Note: the PDK is modified. The flow below ran on IHP SG13G2 with a modified .lib file, in which the cells' delays, pin capacitances and power were randomly rescaled. The results are therefore not those of the original IHP SG13G2. The other PDK files (.lef, .gds, wire RC) are unchanged.

==> src/rtl/shift_right_deserializer.sv <==
// Serial-in, parallel-out receiver for an MSB-first stream: collects 2*DATA_WIDTH bits
// per word and presents each finished word through a valid/ready output register.
`ifndef DATA_WIDTH
`define DATA_WIDTH 8
`endif

module shift_right_deserializer #(
  parameter int DATA_WIDTH = `DATA_WIDTH,
  parameter int CNT_W      = $clog2(2*DATA_WIDTH)+1
) (
  input  logic                    clk,
  input  logic                    reset_n,
  input  logic                    clr,
  input  logic                    s_in,
  input  logic                    s_valid,
  input  logic                    q_ready,
  output logic [2*DATA_WIDTH-1:0] q_out,
  output logic                    q_valid,
  output logic                    busy,
  output logic [CNT_W-1:0]        bit_cnt,
  output logic                    overrun
);

  localparam int WW = 2*DATA_WIDTH;
  localparam logic [CNT_W-1:0] LAST_BIT = CNT_W'(WW-1);

  typedef enum logic {IDLE, RECV} state_t;

  state_t          state;
  // The word MSB would shift out on the completing edge, so only WW-1 bits are stored.
  logic [WW-2:0]   sr;
  logic [WW-1:0]   word;

  assign word = {sr, s_in};
  assign busy = (state == RECV);

  always_ff @(posedge clk or negedge reset_n) begin
    if (!reset_n) begin
      state   <= IDLE;
      sr      <= '0;
      bit_cnt <= '0;
      q_out   <= '0;
      q_valid <= 1'b0;
      overrun <= 1'b0;
    end else if (clr) begin
      state   <= IDLE;
      sr      <= '0;
      bit_cnt <= '0;
      q_valid <= 1'b0;
      overrun <= 1'b0;
    end else begin
      if (q_valid && q_ready)
        q_valid <= 1'b0;
      if (s_valid) begin
        sr <= (WW-1)'(word);
        if (bit_cnt == LAST_BIT) begin
          bit_cnt <= '0;
          state   <= IDLE;
          if (!q_valid || q_ready) begin
            q_out   <= word;
            q_valid <= 1'b1;
          end else begin
            overrun <= 1'b1;
          end
        end else begin
          bit_cnt <= bit_cnt + 1'b1;
          state   <= RECV;
        end
      end
    end
  end

endmodule

==> config.mk <==
export PLATFORM = ihp-sg13g2
export DESIGN_NAME = shift_right_deserializer
export DESIGN_NICKNAME = d
export VERILOG_FILES = /design/src/rtl/shift_right_deserializer.sv
export SDC_FILE = /design/constraint.sdc
export NUM_CORES = 1
export LEC_CHECK = 0
export ABC_CLOCK_PERIOD_IN_PS = 3600
export BUFFER_PORTS_ARGS = -buffer_cell sg13g2_buf_2
export CAP_MARGIN = 15
export CORE_MARGIN = 20
export CORE_UTILIZATION = 45
export DETAILED_ROUTE_END_ITERATION = 12
export LIB_FILES = /design/modified/sg13g2_stdcell_typ_1p20V_25C.lib
export MAX_ROUTING_LAYER = Metal4
export PLACE_DENSITY = 0.75
export SYNTH_ARGS = -nofsm -noshare
export SYNTH_HDL_FRONTEND = slang
export SYNTH_SLANG_ARGS = --single-unit
==> constraint.sdc <==
create_clock -name clk -period 3.6 [get_ports clk]
set_input_delay 0.72 -clock clk [delete_from_list [all_inputs] [get_ports clk]]
set_output_delay 0.72 -clock clk [all_outputs]
set_load 0.01 [all_outputs]
==> ihp-sg13g2_excerpts/config.mk <==
# Excerpt of ihp-sg13g2/config.mk
# A value set with ?= is a default, which the design's own settings replace.
export DONT_USE_CELLS += \
sg13g2_lgcp_1 \
sg13g2_sighold \
sg13g2_slgcp_1 \
sg13g2_dfrbp_2
export IO_PLACER_V ?= Metal2
export IO_PLACER_H ?= Metal3
export CORE_MARGIN ?= 17.5
export PLACE_DENSITY ?= 0.65
export MIN_ROUTING_LAYER    ?= Metal2
export MAX_ROUTING_LAYER    ?= Metal5
==> ihp-sg13g2_excerpts/tech.lef <==
# Excerpt of ihp-sg13g2/lef/sg13g2_tech.lef
LAYER Metal1
  TYPE ROUTING ;
  DIRECTION HORIZONTAL ;
  PITCH 0.42 ;
  WIDTH 0.16 ;
END Metal1
LAYER Metal2
  TYPE ROUTING ;
  DIRECTION VERTICAL ;
  PITCH 0.48 ;
  WIDTH 0.20 ;
END Metal2
LAYER Metal3
  TYPE ROUTING ;
  DIRECTION HORIZONTAL ;
  PITCH 0.42 ;
  WIDTH 0.20 ;
END Metal3
LAYER Metal4
  TYPE ROUTING ;
  DIRECTION VERTICAL ;
  PITCH 0.48 ;
  WIDTH 0.20 ;
END Metal4
LAYER Metal5
  TYPE ROUTING ;
  DIRECTION HORIZONTAL ;
  PITCH 0.42 ;
  WIDTH 0.20 ;
END Metal5
# Excerpt of ihp-sg13g2/lef/sg13g2_stdcell.lef
SITE CoreSite
  CLASS CORE ;
  SIZE 0.48 BY 3.78 ;
END CoreSite
==> ihp-sg13g2_excerpts/setRC.tcl <==
# Excerpt of ihp-sg13g2/setRC.tcl
# Resistance in kohm and capacitance in pF, per um of wire. Final timing uses extracted values instead.
set_layer_rc -layer Metal2 -resistance 2.53519E-03 -capacitance 1.69121E-04
set_layer_rc -layer Metal3 -resistance 1.54329E-03 -capacitance 1.82832E-04
set_layer_rc -layer Metal4 -resistance 6.31424E-04 -capacitance 1.66454E-04
set_layer_rc -layer Metal5 -resistance 6.84051E-04 -capacitance 8.57431E-05
set_wire_rc -signal -resistance 2.07259E-03 -capacitance 1.73072E-04
set_wire_rc -clock -resistance 2.48603E-03 -capacitance 1.44812E-04
==> ihp-sg13g2_excerpts/modified/cells.lib <==
/* Modified .lib (not the original IHP SG13G2 values) */
/* An excerpt, not the whole library; the values are the modified ones that the flow read. It holds,
   for a selection of cell families, the type with the most instances after synthesis of the first
   run. Some cells of the worst setup path after synthesis of the first run are included. Delay
   tables are given for some arcs of that path, cut to the rows and columns near its slews and
   loads. Of an arc's conditions, only those that set its delay on the path are kept. Further tables
   are examples, with their first few index points only. Everything else is left out. */
/* /design/modified/sg13g2_stdcell_typ_1p20V_25C.lib (modified) */
library (sg13g2_stdcell_typ_1p20V_25C) {
  delay_model : table_lookup;
  capacitive_load_unit (1,pf);
  leakage_power_unit : "1pW";
  time_unit : "1ns";
  voltage_unit : "1V";
  nom_voltage : 1.2;
  power_lut_template (POWER_7x7ds1) {
    variable_1 : input_transition_time;
    variable_2 : total_output_net_capacitance;
  }
  lu_table_template (TIMING_DELAY_7x7ds1) {
    variable_1 : input_net_transition;
    variable_2 : total_output_net_capacitance;
  }
  power_lut_template (passive_POWER_7x1ds1) {
    variable_1 : input_transition_time;
  }
  cell (sg13g2_a21oi_1) {
    area : 9.072;
    cell_leakage_power : 98.4502;
    pin (Y) {
      direction : "output";
      function : "!((A1*A2)+B1)";
      timing () {
        related_pin : "A1";
        timing_sense : negative_unate;
        timing_type : combinational;
        cell_rise (TIMING_DELAY_7x7ds1) {
          index_1 ("0.0186, 0.0966, 0.174");
          index_2 ("0.001, 0.0234");
          values ( \
            "0.0501939, 0.191212", \
            "0.0777331, 0.225943", \
            "0.0928082, 0.255144" \
          );
        }
      }
      internal_power () {
        related_pin : "B1";
        rise_power (POWER_7x7ds1) {
          index_1 ("0.0186, 0.0966, 0.174");
          index_2 ("0.001, 0.0234, 0.039");
          values ( \
            "0.00255754, 0.00306783, 0.00302076", \
            "0.00248975, 0.00278401, 0.00283879", \
            "0.00266538, 0.00269671, 0.00276457" \
          );
        }
      }
    }
    pin (A1) {
      direction : "input";
      capacitance : 0.00298378;
      rise_capacitance : 0.00295606;
      fall_capacitance : 0.0030115;
    }
    pin (A2) {
      direction : "input";
      capacitance : 0.003019;
      rise_capacitance : 0.00306486;
      fall_capacitance : 0.00297313;
    }
    pin (B1) {
      direction : "input";
      capacitance : 0.00284951;
      rise_capacitance : 0.00291931;
      fall_capacitance : 0.00277971;
    }
  }
  cell (sg13g2_and4_1) {
    area : 14.5152;
    cell_leakage_power : 199.001;
    pin (X) {
      direction : "output";
      function : "(A*B*C*D)";
      timing () {
        related_pin : "B";
        timing_sense : positive_unate;
        timing_type : combinational;
        cell_rise (TIMING_DELAY_7x7ds1) {
          index_1 ("0.0186, 0.0966");
          index_2 ("0.001, 0.0234");
          values ( \
            "0.170961, 0.282468", \
            "0.210442, 0.32233" \
          );
        }
      }
      timing () {
        related_pin : "D";
        timing_sense : positive_unate;
        timing_type : combinational;
        cell_rise (TIMING_DELAY_7x7ds1) {
          index_1 ("0.0186, 0.0966");
          index_2 ("0.001, 0.0234");
          values ( \
            "0.187156, 0.29817", \
            "0.224609, 0.336136" \
          );
        }
      }
    }
    pin (A) {
      direction : "input";
      capacitance : 0.00236977;
      rise_capacitance : 0.0023564;
      fall_capacitance : 0.00238314;
    }
    pin (B) {
      direction : "input";
      capacitance : 0.00249579;
      rise_capacitance : 0.00253026;
      fall_capacitance : 0.00246131;
    }
    pin (C) {
      direction : "input";
      capacitance : 0.00249119;
      rise_capacitance : 0.00253497;
      fall_capacitance : 0.00244741;
    }
    pin (D) {
      direction : "input";
      capacitance : 0.00249915;
      rise_capacitance : 0.00255237;
      fall_capacitance : 0.00244592;
    }
  }
  cell (sg13g2_buf_1) {
    area : 7.2576;
    cell_leakage_power : 108.111;
    pin (X) {
      direction : "output";
      function : "A";
    }
    pin (A) {
      direction : "input";
      capacitance : 0.00156174;
      rise_capacitance : 0.00158198;
      fall_capacitance : 0.00154149;
    }
  }
  cell (sg13g2_buf_16) {
    area : 45.36;
    pin (X) {
      direction : "output";
      function : "A";
      timing () {
        related_pin : "A";
        timing_sense : positive_unate;
        timing_type : combinational;
        cell_rise (TIMING_DELAY_7x7ds1) {
          index_1 ("0.0186, 0.0966");
          index_2 ("0.001, 0.3744, 0.624");
          values ( \
            "0.0498129, 0.115648, 0.154863", \
            "0.0833129, 0.150211, 0.189342" \
          );
        }
      }
    }
    pin (A) {
      direction : "input";
      capacitance : 0.0117644;
      rise_capacitance : 0.0119617;
      fall_capacitance : 0.0115672;
    }
  }
  cell (sg13g2_buf_8) {
    area : 23.5872;
    pin (X) {
      direction : "output";
      function : "A";
      timing () {
        related_pin : "A";
        timing_sense : positive_unate;
        timing_type : combinational;
        cell_rise (TIMING_DELAY_7x7ds1) {
          index_1 ("0.0186, 0.0966");
          index_2 ("0.001, 0.1872, 0.312");
          values ( \
            "0.0497247, 0.114553, 0.153594", \
            "0.0833739, 0.149249, 0.188158" \
          );
        }
      }
    }
    pin (A) {
      direction : "input";
      capacitance : 0.00591039;
      rise_capacitance : 0.00600911;
      fall_capacitance : 0.00581168;
    }
  }
  cell (sg13g2_dfrbpq_1) {
    area : 48.9888;
    cell_leakage_power : 423.728;
    pin (Q) {
      direction : "output";
      function : "IQ";
      timing () {
        related_pin : "CLK";
        timing_sense : non_unate;
        timing_type : rising_edge;
        cell_rise (TIMING_DELAY_7x7ds1) {
          index_1 ("0.0186, 0.0966");
          index_2 ("0.001, 0.0234, 0.039");
          values ( \
            "0.14537, 0.206047, 0.246331", \
            "0.180311, 0.241523, 0.281915" \
          );
        }
      }
    }
    pin (CLK) {
      direction : "input";
      capacitance : 0.00252041;
      rise_capacitance : 0.00270211;
      fall_capacitance : 0.00230842;
      internal_power () {
        rise_power (passive_POWER_7x1ds1) {
          index_1 ("0.0186, 0.0966, 0.174");
          values ( \
            "0.0164597, 0.0158841, 0.0159235" \
          );
        }
      }
    }
    pin (D) {
      direction : "input";
      capacitance : 0.00129185;
      rise_capacitance : 0.00128267;
      fall_capacitance : 0.00130105;
    }
    pin (RESET_B) {
      direction : "input";
      capacitance : 0.00462886;
      rise_capacitance : 0.0046379;
      fall_capacitance : 0.00462133;
    }
    ff (IQ,IQN) {
      clear : "RESET_B'";
      clocked_on : "CLK";
      next_state : "D";
    }
  }
  cell (sg13g2_inv_1) {
    area : 5.4432;
    cell_leakage_power : 85.6844;
    pin (Y) {
      direction : "output";
      function : "!(A)";
      timing () {
        related_pin : "A";
        timing_sense : negative_unate;
        timing_type : combinational;
        cell_rise (TIMING_DELAY_7x7ds1) {
          index_1 ("0.0186, 0.0966");
          index_2 ("0.001, 0.0234, 0.039");
          values ( \
            "0.0228268, 0.0942356, 0.142232", \
            "0.0442151, 0.141391, 0.1913" \
          );
        }
      }
    }
    pin (A) {
      direction : "input";
      capacitance : 0.00200722;
      rise_capacitance : 0.00204344;
      fall_capacitance : 0.001971;
    }
  }
  cell (sg13g2_mux2_1) {
    area : 18.144;
    cell_leakage_power : 248.802;
    pin (X) {
      direction : "output";
      function : "(!S*A0)+(S*A1)";
      timing () {
        related_pin : "S";
        timing_sense : negative_unate;
        timing_type : combinational;
        when : "(A0 * !A1)";
        cell_fall (TIMING_DELAY_7x7ds1) {
          index_1 ("0.0186, 0.0966, 0.174");
          index_2 ("0.001, 0.0234, 0.039");
          values ( \
            "0.112272, 0.165794, 0.195057", \
            "0.139314, 0.192778, 0.222139", \
            "0.156545, 0.209914, 0.239396" \
          );
        }
      }
      internal_power () {
        related_pin : "S";
        rise_power (POWER_7x7ds1) {
          index_1 ("0.0186, 0.0966");
          index_2 ("0.001, 0.0234");
          values ( \
            "0.0102568, 0.0106868", \
            "0.0101535, 0.0105618" \
          );
        }
      }
    }
    pin (A0) {
      direction : "input";
      capacitance : 0.00241908;
      rise_capacitance : 0.00245602;
      fall_capacitance : 0.00238213;
    }
    pin (A1) {
      direction : "input";
      capacitance : 0.00250961;
      rise_capacitance : 0.0025464;
      fall_capacitance : 0.00247282;
    }
    pin (S) {
      direction : "input";
      capacitance : 0.00439377;
      rise_capacitance : 0.00443403;
      fall_capacitance : 0.00435351;
    }
  }
  cell (sg13g2_nand2_1) {
    area : 7.2576;
    cell_leakage_power : 62.5591;
    pin (Y) {
      direction : "output";
      function : "!(A*B)";
      timing () {
        related_pin : "A";
        timing_sense : negative_unate;
        timing_type : combinational;
        cell_rise (TIMING_DELAY_7x7ds1) {
          index_1 ("0.0186, 0.0966, 0.174");
          index_2 ("0.001, 0.0234, 0.039");
          values ( \
            "0.025217, 0.0964149, 0.144407", \
            "0.0485132, 0.143759, 0.193463", \
            "0.060139, 0.181272, 0.236912" \
          );
        }
      }
    }
    pin (A) {
      direction : "input";
      capacitance : 0.00268391;
      rise_capacitance : 0.00272271;
      fall_capacitance : 0.00264512;
    }
    pin (B) {
      direction : "input";
      capacitance : 0.00276965;
      rise_capacitance : 0.00287931;
      fall_capacitance : 0.00265999;
    }
  }
  cell (sg13g2_nor2_1) {
    area : 7.2576;
    cell_leakage_power : 117.751;
    pin (Y) {
      direction : "output";
      function : "!(A+B)";
      timing () {
        related_pin : "A";
        timing_sense : negative_unate;
        timing_type : combinational;
        cell_rise (TIMING_DELAY_7x7ds1) {
          index_1 ("0.0186, 0.0966, 0.174");
          index_2 ("0.001, 0.0234");
          values ( \
            "0.0318804, 0.131417", \
            "0.0498641, 0.15507", \
            "0.0596357, 0.175709" \
          );
        }
      }
    }
    pin (A) {
      direction : "input";
      capacitance : 0.00297987;
      rise_capacitance : 0.00295194;
      fall_capacitance : 0.0030078;
    }
    pin (B) {
      direction : "input";
      capacitance : 0.00286068;
      rise_capacitance : 0.00293291;
      fall_capacitance : 0.00278843;
    }
  }
  cell (sg13g2_o21ai_1) {
    area : 9.072;
    cell_leakage_power : 149.435;
    pin (Y) {
      direction : "output";
      function : "!((A1+A2)*B1)";
      timing () {
        related_pin : "A1";
        timing_sense : negative_unate;
        timing_type : combinational;
        cell_rise (TIMING_DELAY_7x7ds1) {
          index_1 ("0.0186, 0.0966");
          index_2 ("0.001, 0.0234, 0.039");
          values ( \
            "0.0588205, 0.196792, 0.291266", \
            "0.0839065, 0.225308, 0.320031" \
          );
        }
      }
    }
    pin (A1) {
      direction : "input";
      capacitance : 0.00293325;
      rise_capacitance : 0.00301384;
      fall_capacitance : 0.00285266;
    }
    pin (A2) {
      direction : "input";
      capacitance : 0.00290632;
      rise_capacitance : 0.00306896;
      fall_capacitance : 0.00274368;
    }
    pin (B1) {
      direction : "input";
      capacitance : 0.00279238;
      rise_capacitance : 0.00287067;
      fall_capacitance : 0.00271409;
    }
  }
  cell (sg13g2_xnor2_1) {
    area : 14.5152;
    cell_leakage_power : 128.546;
    pin (Y) {
      direction : "output";
      function : "!(A^B)";
      timing () {
        related_pin : "A";
        timing_sense : non_unate;
        timing_type : combinational;
        cell_rise (TIMING_DELAY_7x7ds1) {
          index_1 ("0.0186, 0.0966");
          index_2 ("0.001, 0.0234, 0.039");
          values ( \
            "0.0446048, 0.15286, 0.226605", \
            "0.067189, 0.179238, 0.253281" \
          );
        }
      }
    }
    pin (A) {
      direction : "input";
      capacitance : 0.00573423;
      rise_capacitance : 0.00576808;
      fall_capacitance : 0.00570037;
    }
    pin (B) {
      direction : "input";
      capacitance : 0.00519008;
      rise_capacitance : 0.0052118;
      fall_capacitance : 0.00516835;
    }
  }
}
# results with the modified .lib
* After elaboration in Yosys (flattened, before gate mapping) *
Index checks and enable logic that the tools add are counted.

word-level totals
  word-level logic and storage cells = 34
  input bits = 6
  flip-flop bits (word level) = 39
  output and inout bits = 24

cells by class
  equal/unequal tests = 2
  bitwise logic cells = 1
  multiplexer cells = 17
  reduce and logical (&&, ||, !) cells = 7
  add/sub/neg operators = 1

operators with widths
  kind                                           number
  2-to-1 mux 15 bit                              2
  2-to-1 mux 5 bit                               3
  2-to-1 mux 1 bit                               12
  adder 5 x 1 -> 5 bit, second input constant    1
  == test 5 x 4 -> 1 bit, second input constant  1
  AND reduction 4 bit                            1
  nonzero test 2 bit                             2
  AND reduction 3 bit                            1
  inequality test 2 bit, second input constant   1
  logical AND 1 bit                              1
  zero test 1 bit                                1
  logical OR 1 bit                               1
  NOT 1 bit                                      1

* Logic depth before layout (Yosys ltp) *
Gate-level depths: netlist of the first run.

  depth after elaboration = 6
  gate-level depth with buffers = 7
  gate-level depth less buffers = 3

* Least setup slack after synthesis of the first run *
No wires, ideal clock.

  path type = input -> register
  start point = in s_valid
  end point = reg q_out[0]
  path buffers = 4
  data arrival time = 1.516 ns
  library setup time = 0.111 ns
  stages on the path = 7
  data required time = 3.489 ns
  setup slack = 1.972 ns
  cells stage by stage = buf_8 -> and4_1 -> buf_8 -> and4_1 -> buf_8 -> buf_16 -> mux2_1

on the way
  word-level cells in the longest chain between the ends = 1

ends and longest elaborated chain
  what                                  RTL line  RTL
  from (decl)                           15        input logic s_valid,
  AND reduction 4 bit (no source line)  -
  to (signal assigned)                  60        q_out <= word;
  to (decl)                             17        output logic [2*DATA_WIDTH-1:0] q_out,

No other way between the ends.
A chain may end at the register's enable or synchronous reset.

* Worst setup path after layout of the first run *
  start point = in s_valid
  end point = reg q_out[6]

The elaborated chain is that of the path after synthesis.

* Use of the excerpt's cells after synthesis of the first run *
cells by type
  library cell     number  area (um^2)
  dfrbpq_1         39      1910.6
  a21oi_1          19      172.4
  nand2_1          17      123.4
  mux2_1           16      290.3
  buf_1            5       36.3
  nor2_1           5       36.3
  buf_8            3       70.8
  inv_1            3       16.3
  and4_1           2       29.0
  xnor2_1          2       29.0
  buf_16           1       45.4
  o21ai_1          1       9.1
  other types (5)  22      212.3
  all cells        135     2981.1

* Worst setup path after synthesis of the first run, arc by arc *
No wires, ideal clock.

start of the path
  path type = input -> register
  input arrival = 0.7200 ns

arcs
  library cell  arc     transitions   slew at the input (ns)  fanout  load (pF)  arc delay (ns)  arrival at the output (ns)
  buf_8         A -> X  rise -> rise  0.0000                  8       0.0173     0.0474          0.7674
  and4_1        D -> X  rise -> rise  0.0190                  1       0.0060     0.2122          0.9795
  buf_8         A -> X  rise -> rise  0.0682                  6       0.0196     0.0777          1.0572
  and4_1        B -> X  rise -> rise  0.0228                  1       0.0060     0.1980          1.2552
  buf_8         A -> X  rise -> rise  0.0676                  7       0.0386     0.0841          1.3393
  buf_16        A -> X  rise -> rise  0.0308                  10      0.0443     0.0627          1.4020
  mux2_1        S -> X  rise -> fall  0.0227                  1       0.0013     0.1144          1.5164

at the end point
  data arrival time = 1.5164 ns
  data required time = 3.4888 ns
  setup slack = 1.9724 ns

# results with the modified .lib
==> reports/qor.txt, run 1 <==
I/O Pins -> 30
H-tree lvl count -> 3
Vias in the first global route -> 1128
Max-fanout violation count -> 0
Num CTS Buffers -> 9
Syn_nets -> 141
Yosys top cell area share -> 0.6409
Cells after synthesis -> 135
Largest area contributor in the netlist -> dfrbpq_1
Core outline area -> 6133 um2
Worst Hold Class -> reg2reg
Worst-path clk slew -> 0.03 ns
Placed Cells -> 170
Fin. max-slew vios -> 0
DRT Wirelength -> 4.568 mm
CP max-delay cell -> and4_1
Setup TNS -> 0 ns
Most frequent cells in the layout -> dfrbpq_1, buf_2, a21oi_1
Avg Cell Area, Syn -> 22.08 um2
Max Clock Skew -> 0.004230 ns
Pint -> 1.005 mW
Final setup fails -> 0
Synth-to-layout area growth -> 12.23%
Tap cells -> 0
DRT Metal2 WL -> 2.443 mm
Post-layout min period -> 1.659 ns
# diodes -> 0
I/O Buffers -> 29
Critical Path Sink Type -> flip-flop
Hold buffer count at CTS -> 0
DR pass1 iterations -> 4
Routability cong. -> 0.6145
DP Area -> 3201 um2
Synth warn -> 1
DIE WIDTH -> 121.4 um
Initial antenna violation count -> 0
Die area -> 14740 um2
CTS-repair resized insts -> 0
CTS max path bufs -> 2
Peak VDD IR -> 1.683 mV
Sequential area share after synthesis -> 0.6409
Gr ovfl total -> 0
Buf+Inv Stages, Crit Path -> 2
Largest net degree at the start of global routing -> 9
Sw Ratio -> 0.08741
Arr. time, crit path -> 1.73 ns
Crit path cell chain -> buf_2 > and4_1 > and4_1 > buf_1 > mux2_1
Yosys cell types -> 17
Combinational group share of total power -> 0.025
Slowest stage delay, CP -> 0.33 ns
First-pass GRT wire length -> 7.257 mm
Hold Violations, Final -> 0
Crit-path leading delay family -> simple AND/OR/NAND/NOR gates
Worst-margin pin slew -> 0.1913 ns
RSZ-0062 raised after global routing -> no
Clk sinks -> 39
Antenna viol nets, final -> 0
Area contributors post-synth -> dfrbpq_1, mux2_1, a21oi_1
Hpwl dp -> 3.527 mm
Post-route cell area -> 3346 um2
Sw power -> 0.09625 mW
# rows -> 20
MaxCap Viol Count -> 0
Worst slew margin relative to its limit -> 0.9237
PnR Total Power -> 1.101 mW
Sequential group share of total power -> 0.801
Status -> complete, no violations
Root buf cell -> buf_4
Starting Density -> 0.4861
Most frequent CP cell -> and4_1
# DRC -> 0
CTS tree -> built
Startpoint Class -> input pin
Power Density -> 329.1 nW/um2
Metal3 WL -> 2.110 mm
Commonest non-fill, non-tap cell in the layout -> dfrbpq_1
Worst skew pair latency -> 0.18 ns
Post-CTS Setup Repair Bufs -> 0
Leak pwr -> 142.8 nW
Yosys reg bits -> 39
Starting DRT DRC Count -> 29
Fin nets -> 187
WL/cell -> 25.38 um
Syn Std Cell Area -> 2981 um2
Cell Count, Final, Fillers Out -> 180
Via/cell ratio -> 5.728
Critical path class -> in2reg
Vias -> 1031
Metal4 routed WL -> 14 um
Clock power frac -> 0.174
Crit-path max FO -> 8
Gr usage total -> 0.06489
Layout cell share with drive strength beyond 1 -> 0.2167
Die height -> 121.4 um
Fmax -> 602.9 MHz
Period utilisation layout -> 0.4608
Crit path required time -> 3.67 ns
state kept, by name, indices dropped and copies added, names as in the netlist:
register	cells
q_valid	1
busy	1
sr	15
bit_cnt	5
q_out	16
overrun	1
synth_stat cells:
cell type,number
a21oi_1,19
and4_1,2
buf_1,5
buf_16,1
buf_8,3
dfrbpq_1,39
inv_1,3
mux2_1,16
nand2_1,17
nand2b_1,16
nand3_1,1
nand4_1,1
nor2_1,5
nor2b_1,2
o21ai_1,1
xnor2_1,2
xor2_1,2
worst paths after layout:
path | start | endpoint | slack, ns | cells past startpoint
min | q_out[8] | q_out[8] | 0.27 | 1
min reg2reg | q_out[8] | q_out[8] | 0.27 | 1
max | s_valid | q_out[6] | 1.94 | 5
max in group asynchronous | reset_n | sr[14] | 2.45 | 3
min in group asynchronous | reset_n | sr[5] | 0.73 | 1
max reg2reg | bit_cnt[0] | q_out[6] | 2.31 | 4
power groups by stage:
stage	logic, mW	registers, mW	clock network, mW
after floorplan	0.0143	0.892	0
after global placement	0.0265	0.891	0
after detailed placement	0.0274	0.891	0
after CTS	0.0276	0.882	0.198
after global routing	0.0298	0.882	0.215
final	0.0271	0.882	0.192
cell families after synthesis:
kind of cell | after synthesis | share of synthesized area
XOR/XNOR | 4 | 0.01948
flip-flops | 39 | 0.6409
multiplexers | 16 | 0.09738
buffers and inverters | 12 | 0.05660
AND/OR/NAND/NOR | 44 | 0.1248
AO/OA/AOI/OAI | 20 | 0.06086
layout make-up:
type / instances / area (um2)
Inverter: 3 / 16.33
Clock buffer: 10 / 145.2
Sequential cell: 39 / 1911
Multi-Input combinational cell: 84 / 901.8
Fill cell: 337 / 2787
Timing Repair Buffer: 44 / 372.0
stage by stage:
step / setup WS [ns] / hold slack, ns / utilization
2_1_floorplan: 1.972 / 0.2618 / -
3_3_place_gp: 1.791 / 0.2673 / 0.5219
3_5_place_dp: 1.744 / 0.2692 / 0.5219
4_1_cts: 1.943 / 0.2780 / 0.5456
5_1_grt: 1.898 / 0.2857 / 0.5456
6_report: 1.941 / 0.2737 / 0.5456
routing by layer:
metal | share of wire | vias to the layer above | GRT usage
Metal1 | - | 569 | -
Metal2 | 0.53 | 454 | 0.1109
Metal3 | 0.46 | 8 | 0.07926
Metal4 | 0.0031 | 0 | 0
Metal5 | 0 | - | -
No activity file was read; power rests on OpenSTA's default activity.
==> inputs of run 2 (changes only) <==
--- a/config.mk
+++ b/config.mk
@@ -5,7 +5,7 @@
 export SDC_FILE = /design/constraint.sdc
 export NUM_CORES = 1
 export LEC_CHECK = 0
-export ABC_CLOCK_PERIOD_IN_PS = 3600
+export ABC_CLOCK_PERIOD_IN_PS = 1400
 export BUFFER_PORTS_ARGS = -buffer_cell sg13g2_buf_2
 export CAP_MARGIN = 15
 export CORE_MARGIN = 20
@@ -13,7 +13,7 @@
 export DETAILED_ROUTE_END_ITERATION = 12
 export LIB_FILES = /design/modified/sg13g2_stdcell_typ_1p20V_25C.lib
 export MAX_ROUTING_LAYER = Metal4
-export PLACE_DENSITY = 0.75
+export PLACE_DENSITY = 0.78
 export SYNTH_ARGS = -nofsm -noshare
 export SYNTH_HDL_FRONTEND = slang
 export SYNTH_SLANG_ARGS = --single-unit
==> constraint.sdc (replaced) <==
create_clock -name clk -period 1.4 [get_ports clk]
set_input_delay 0.28 -clock clk [delete_from_list [all_inputs] [get_ports clk]]
set_output_delay 0.28 -clock clk [all_outputs]
set_load 0.01 [all_outputs]
# results with the modified .lib
==> run 2 against run 1 <==
Final cell count stayed put. Final area hardly changed. Critical endpoint is now q_out[11]. Sequential power grew to 2.6 times the previous value.
==> reports/qor.txt, run 2 (same netlist as run 1, synthesis figures left out) <==
Fin. max-slew vios -> 0
Most flops, register -> q_out
Buf+Inv Stages, Crit Path -> 1
Combinational group share of total power -> 0.025
I/O Pins -> 30
Via/cell ratio -> 5.656
Starting DRT DRC Count -> 57
Grt Metal4 use -> 0
Gr ovfl total -> 0
Root buf cell -> buf_4
Fin nets -> 187
Setup TNS -> 0 ns
Crit path required time -> 1.47 ns
Crit-path max FO -> 8
Sw Ratio -> 0.08875
Antenna viol nets, final -> 0
H-tree lvl count -> 3
Max FFs per register -> 16
CTS-repair resized insts -> 0
Period utilisation layout -> 0.7976
Most frequent CP cell -> and4_1
CTS tree -> built
Post-CTS Setup Repair Bufs -> 0
Post-layout min period -> 1.117 ns
Gr usage total -> 0.06528
Slowest stage delay, CP -> 0.23 ns
Crit-path leading delay family -> simple AND/OR/NAND/NOR gates
Synth-to-layout area growth -> 12.29%
Power Density -> 847.0 nW/um2
Peak VDD IR -> 9.811 mV
Worst-margin pin slew -> 0.1774 ns
DIE WIDTH -> 121.4 um
Worst Hold Class -> in2reg
Crit path cell chain -> and4_1 > and4_1 > buf_1 > mux2_1
Clock power frac -> 0.175
Num CTS Buffers -> 9
Critical Path Sink Type -> flip-flop
Most frequent cells in the layout -> dfrbpq_1, buf_2, a21oi_1
Hpwl dp -> 3.566 mm
Cell Count, Final, Fillers Out -> 180
Leak pwr -> 140.1 nW
# DRC -> 0
RSZ-0062 raised after global routing -> no
Metal3 usage -> 0.06929
Max Clock Skew -> 0.003868 ns
Worst slew margin relative to its limit -> 0.9293
First-pass GRT wire length -> 7.358 mm
Critical path class -> reg2reg
Largest net degree at the start of global routing -> 9
CP max-delay cell -> and4_1
Tap cells -> 0
DRT Wirelength -> 4.559 mm
I/O Buffers -> 29
Arr. time, crit path -> 1.19 ns
Sw power -> 0.2516 mW
Biggest regs -> q_out: 16 flops, sr: 15 flops, bit_cnt: 5 flops
Hold buffer count at CTS -> 0
Global-route track usage on Metal2 -> 0.1253
# diodes -> 0
Pint -> 2.584 mW
Gr busiest metal -> Metal2
Max-fanout violation count -> 0
Clk sinks -> 39
Die height -> 121.4 um
Worst skew pair latency -> 0.18 ns
DR pass1 iterations -> 4
Status -> complete, no violations
# rows -> 20
Hold Violations, Final -> 0
Final setup fails -> 0
Initial antenna violation count -> 0
Die area -> 14740 um2
MaxCap Viol Count -> 0
Vias -> 1018
Worst-path clk slew -> 0.03 ns
Startpoint Class -> flip-flop
Sequential group share of total power -> 0.800
Starting Density -> 0.4861
Core outline area -> 6133 um2
Vias in the first global route -> 1100
Routability cong. -> 0.6187
CTS max path bufs -> 2
Commonest non-fill, non-tap cell in the layout -> dfrbpq_1
Filler cells -> 349
Fmax -> 895.6 MHz
Layout cell share with drive strength beyond 1 -> 0.2222
Placed Cells -> 170
WL/cell -> 25.33 um
run 2: path summary, 6_finish.rpt:
check | start | to | slack (ns) | depth (start not counted)
min in group asynchronous | reset_n | sr[6] | 0.30 | 1
worst min register to register | q_out[14] | q_out[14] | 0.27 | 1
worst max-delay path | bit_cnt[0] | q_out[11] | 0.28 | 4
worst max register to register | bit_cnt[0] | q_out[11] | 0.28 | 4
worst min-delay path | clr | bit_cnt[3] | 0.25 | 2
max in group asynchronous | reset_n | q_out[15] | 0.74 | 3
run 2: metal layers:
metal | routed length [um] | up-vias
Metal1 | - | 570
Metal4 | 15 | 0
Metal3 | 1927 | 6
Metal2 | 2616 | 442
Metal5 | 0 | -
run 2: final cells by class:
cell class,count,area [um2],area share
inverters,3,16.33,0.004878
multi-input cells,84,901.8,0.2694
repair buffers,44,373.8,0.1117
clock buffers,10,145.2,0.04336
flip-flops and latches,39,1911,0.5707
run 2: power by group through the flow:
| stage | Sequential (mW) | Combinational (mW) | Clock, mW |
|---|---|---|---|
| after global routing | 2.27 | 0.0761 | 0.552 |
| after detailed placement | 2.29 | 0.0702 | 0 |
| final | 2.27 | 0.0696 | 0.497 |
| after global placement | 2.29 | 0.0673 | 0 |
| after CTS | 2.27 | 0.0705 | 0.513 |
| after floorplan | 2.29 | 0.0367 | 0 |
run 2: per-stage QoR:
stage / power [mW] / setup slack (ns) / util / instance area (um2) / hold WS [ns]
5_1_grt: 2.896 / 0.2130 / 0.5459 / 3348 / 0.2467
3_3_place_gp: 2.357 / 0.1872 / 0.5222 / 3202 / 0.2667
4_1_cts: 2.852 / 0.2657 / 0.5459 / 3348 / 0.2452
3_5_place_dp: 2.362 / 0.1629 / 0.5222 / 3202 / 0.2694
2_1_floorplan: 2.330 / 0.2124 / - / 2981 / 0.2618
6_report: 2.835 / 0.2834 / 0.5459 / 3348 / 0.2486
==> inputs of run 3 (changes only) <==
--- a/config.mk
+++ b/config.mk
@@ -5,7 +5,7 @@
 export SDC_FILE = /design/constraint.sdc
 export NUM_CORES = 1
 export LEC_CHECK = 0
-export ABC_CLOCK_PERIOD_IN_PS = 1400
+export ABC_CLOCK_PERIOD_IN_PS = 1100
 export BUFFER_PORTS_ARGS = -buffer_cell sg13g2_buf_2
 export CAP_MARGIN = 15
 export CORE_MARGIN = 20
@@ -13,7 +13,7 @@
 export DETAILED_ROUTE_END_ITERATION = 12
 export LIB_FILES = /design/modified/sg13g2_stdcell_typ_1p20V_25C.lib
 export MAX_ROUTING_LAYER = Metal4
-export PLACE_DENSITY = 0.78
+export PLACE_DENSITY = 0.75
 export SYNTH_ARGS = -nofsm -noshare
 export SYNTH_HDL_FRONTEND = slang
 export SYNTH_SLANG_ARGS = --single-unit
==> constraint.sdc (replaced) <==
create_clock -name clk -period 1.1 [get_ports clk]
set_input_delay 0.22 -clock clk [delete_from_list [all_inputs] [get_ports clk]]
set_output_delay 0.22 -clock clk [all_outputs]
set_load 0.01 [all_outputs]
# results with the modified .lib
==> run 3 against run 2 <==
Sequential power up 27%. Combinational power is 38% higher. Clock skew fell by 0.0011 ns. Critical path depth unchanged. Total power increased by 28%. Hold slack lost 0.041 ns. Wire length rose by 3.1%. Clock-buffer cell count is the same. Final cell count rose by 2.8%. Die area stayed put. Largest cell class unchanged. Highest routed layer unchanged.
==> reports/qor.txt, run 3 (same netlist as run 1, synthesis figures left out) <==
Metal3 WL -> 2.170 mm
Fin nets -> 192
# rows -> 20
Sw Ratio -> 0.09025
Most frequent CP cell -> and4_1
Synth-to-layout area growth -> 13.94%
DRT Metal2 WL -> 2.452 mm
Via/cell ratio -> 5.768
Hpwl dp -> 3.669 mm
Num CTS Buffers -> 9
Final setup fails -> 0
MaxCap Viol Count -> 0
Most frequent cells in the layout -> dfrbpq_1, buf_2, a21oi_1
Post-layout worst setup margin -> 0.06920 ns
Worst-path clk slew -> 0.04 ns
Worst slew margin relative to its limit -> 0.9285
Starting DRT DRC Count -> 52
R2R Path End -> q_out[4]
Power Density -> 1065 nW/um2
Slowest stage delay, CP -> 0.23 ns
Critical path class -> reg2reg
Fmax -> 970.1 MHz
Post-layout min period -> 1.031 ns
Startpoint Class -> flip-flop
Fin. max-slew vios -> 0
CTS tree -> built
First-pass GRT wire length -> 7.596 mm
DR pass1 iterations -> 4
Max-fanout violation count -> 0
Starting Density -> 0.4861
Die height -> 121.4 um
Most flops, register -> q_out
Max Clock Skew -> 0.002814 ns
Biggest regs -> q_out: 16 flops, sr: 15 flops, bit_cnt: 5 flops
Pint -> 3.291 mW
Worst Hold Class -> in2reg
Crit path cell chain -> and4_1 > and4_1 > buf_4 > mux2_1
Largest net degree at the start of global routing -> 9
Clk sinks -> 39
Worst setup path end -> q_out[4]
Post-route core utilization -> 0.5538
Vias -> 1067
WL/cell -> 25.42 um
Metal4 routed WL -> 79 um
Hold Violations, Final -> 0
Status -> complete, no violations
Peak VDD IR -> 4.361 mV
Clock power frac -> 0.176
Worst-margin pin slew -> 0.1793 ns
Filler cells -> 325
Worst R2R Path Depth -> 4
Initial antenna violation count -> 0
DP Area -> 3241 um2
CP max-delay cell -> and4_1
Placed Cells -> 175
Gr usage total -> 0.06627
Post-route cell area -> 3397 um2
Max FFs per register -> 16
Crit-path max FO -> 8
Sw power -> 0.3265 mW
Cell Count, Final, Fillers Out -> 185
PnR Total Power -> 3.618 mW
Period utilisation layout -> 0.9371
Gr ovfl total -> 0
Worst skew pair latency -> 0.18 ns
Tap cells -> 0
Die area -> 14740 um2
Combinational group share of total power -> 0.026
Commonest non-fill, non-tap cell in the layout -> dfrbpq_1
Core outline area -> 6133 um2
DRT Wirelength -> 4.702 mm
Crit path required time -> 1.18 ns
Routability cong. -> 0.6216
H-tree lvl count -> 3
Sequential group share of total power -> 0.798
CP Launch Point -> bit_cnt[2]
DIE WIDTH -> 121.4 um
Arr. time, crit path -> 1.11 ns
Vias in the first global route -> 1171
CTS max path bufs -> 2
FF-to-FF setup slack -> 0.07 ns
Leak pwr -> 141.6 nW
Root buf cell -> buf_4
FF-to-FF Start -> bit_cnt[2]
Pre-CTS setup slack -> -0.02522 ns
I/O Buffers -> 29
Critical Path Sink Type -> flip-flop
Layout cell share with drive strength beyond 1 -> 0.2216
# DRC -> 0
I/O Pins -> 30
Antenna viol nets, final -> 0
# diodes -> 0
## run 3: cell count changes in the layout (fill, tap and decap cells not counted), sizes merged
cell | previous run | this run
buf | 54 | 59
## run 3: cell type report
class / count / area (um2) / share of cell area
Sequential cell: 39 / 1911 / 0.5625
Multi-Input combinational cell: 84 / 901.8 / 0.2655
Timing Repair Buffer: 49 / 422.8 / 0.1245
Clock buffer: 10 / 145.2 / 0.04274
Inverter: 3 / 16.33 / 0.004808
## run 3: routing by layer
layer | track usage | share of wire | up-vias
Metal1 | - | - | 580
Metal2 | 0.1164 | 0.52 | 474
Metal3 | 0.07851 | 0.46 | 13
Metal4 | 0 | 0.017 | 0
Metal5 | - | 0 | -
## run 3: critical path, delay by kind of cell (launching register included)
family                 cells  cell delay (ns)
multiplexers               1             0.13
AND/OR/NAND/NOR            2             0.46
flip-flops                 1             0.19
buffers and inverters      1             0.14
## run 3: metrics by stage
stage	TNS (ns)	hold slack (ns)
floorplan	-0.04640	0.2618
CTS	0	0.2008
detailed placement	-0.1572	0.2693
global route	-0.002725	0.1935
finish	0	0.2078
global placement	-0.03449	0.2669
## run 3: how the worst min path moves through the flow
stage	start	endpoint	depth (start not counted)
floorplan	sr[14]	q_out[15]	1
global placement	q_out[14]	q_out[14]	1
detailed placement	q_out[14]	q_out[14]	1
CTS	s_in	q_out[0]	2
global route	s_in	q_out[0]	2
finish	s_in	q_out[0]	2
## run 3: what timing repair did
item,4_1_cts,5_1_grt
hold buffers,0,0
gates resized for setup,0,2
endpoints found under the setup margin,0,3
setup buffers,0,0
## run 3: power by group through the flow
| stage | clock, mW | combinational (mW) | sequential, mW |
|---|---|---|---|
| floorplan | 0 | 0.0503 | 2.92 |
| global placement | 0 | 0.0928 | 2.91 |
| detailed placement | 0 | 0.0967 | 2.91 |
| CTS | 0.659 | 0.0968 | 2.88 |
| global route | 0.708 | 0.105 | 2.88 |
| finish | 0.637 | 0.0957 | 2.89 |
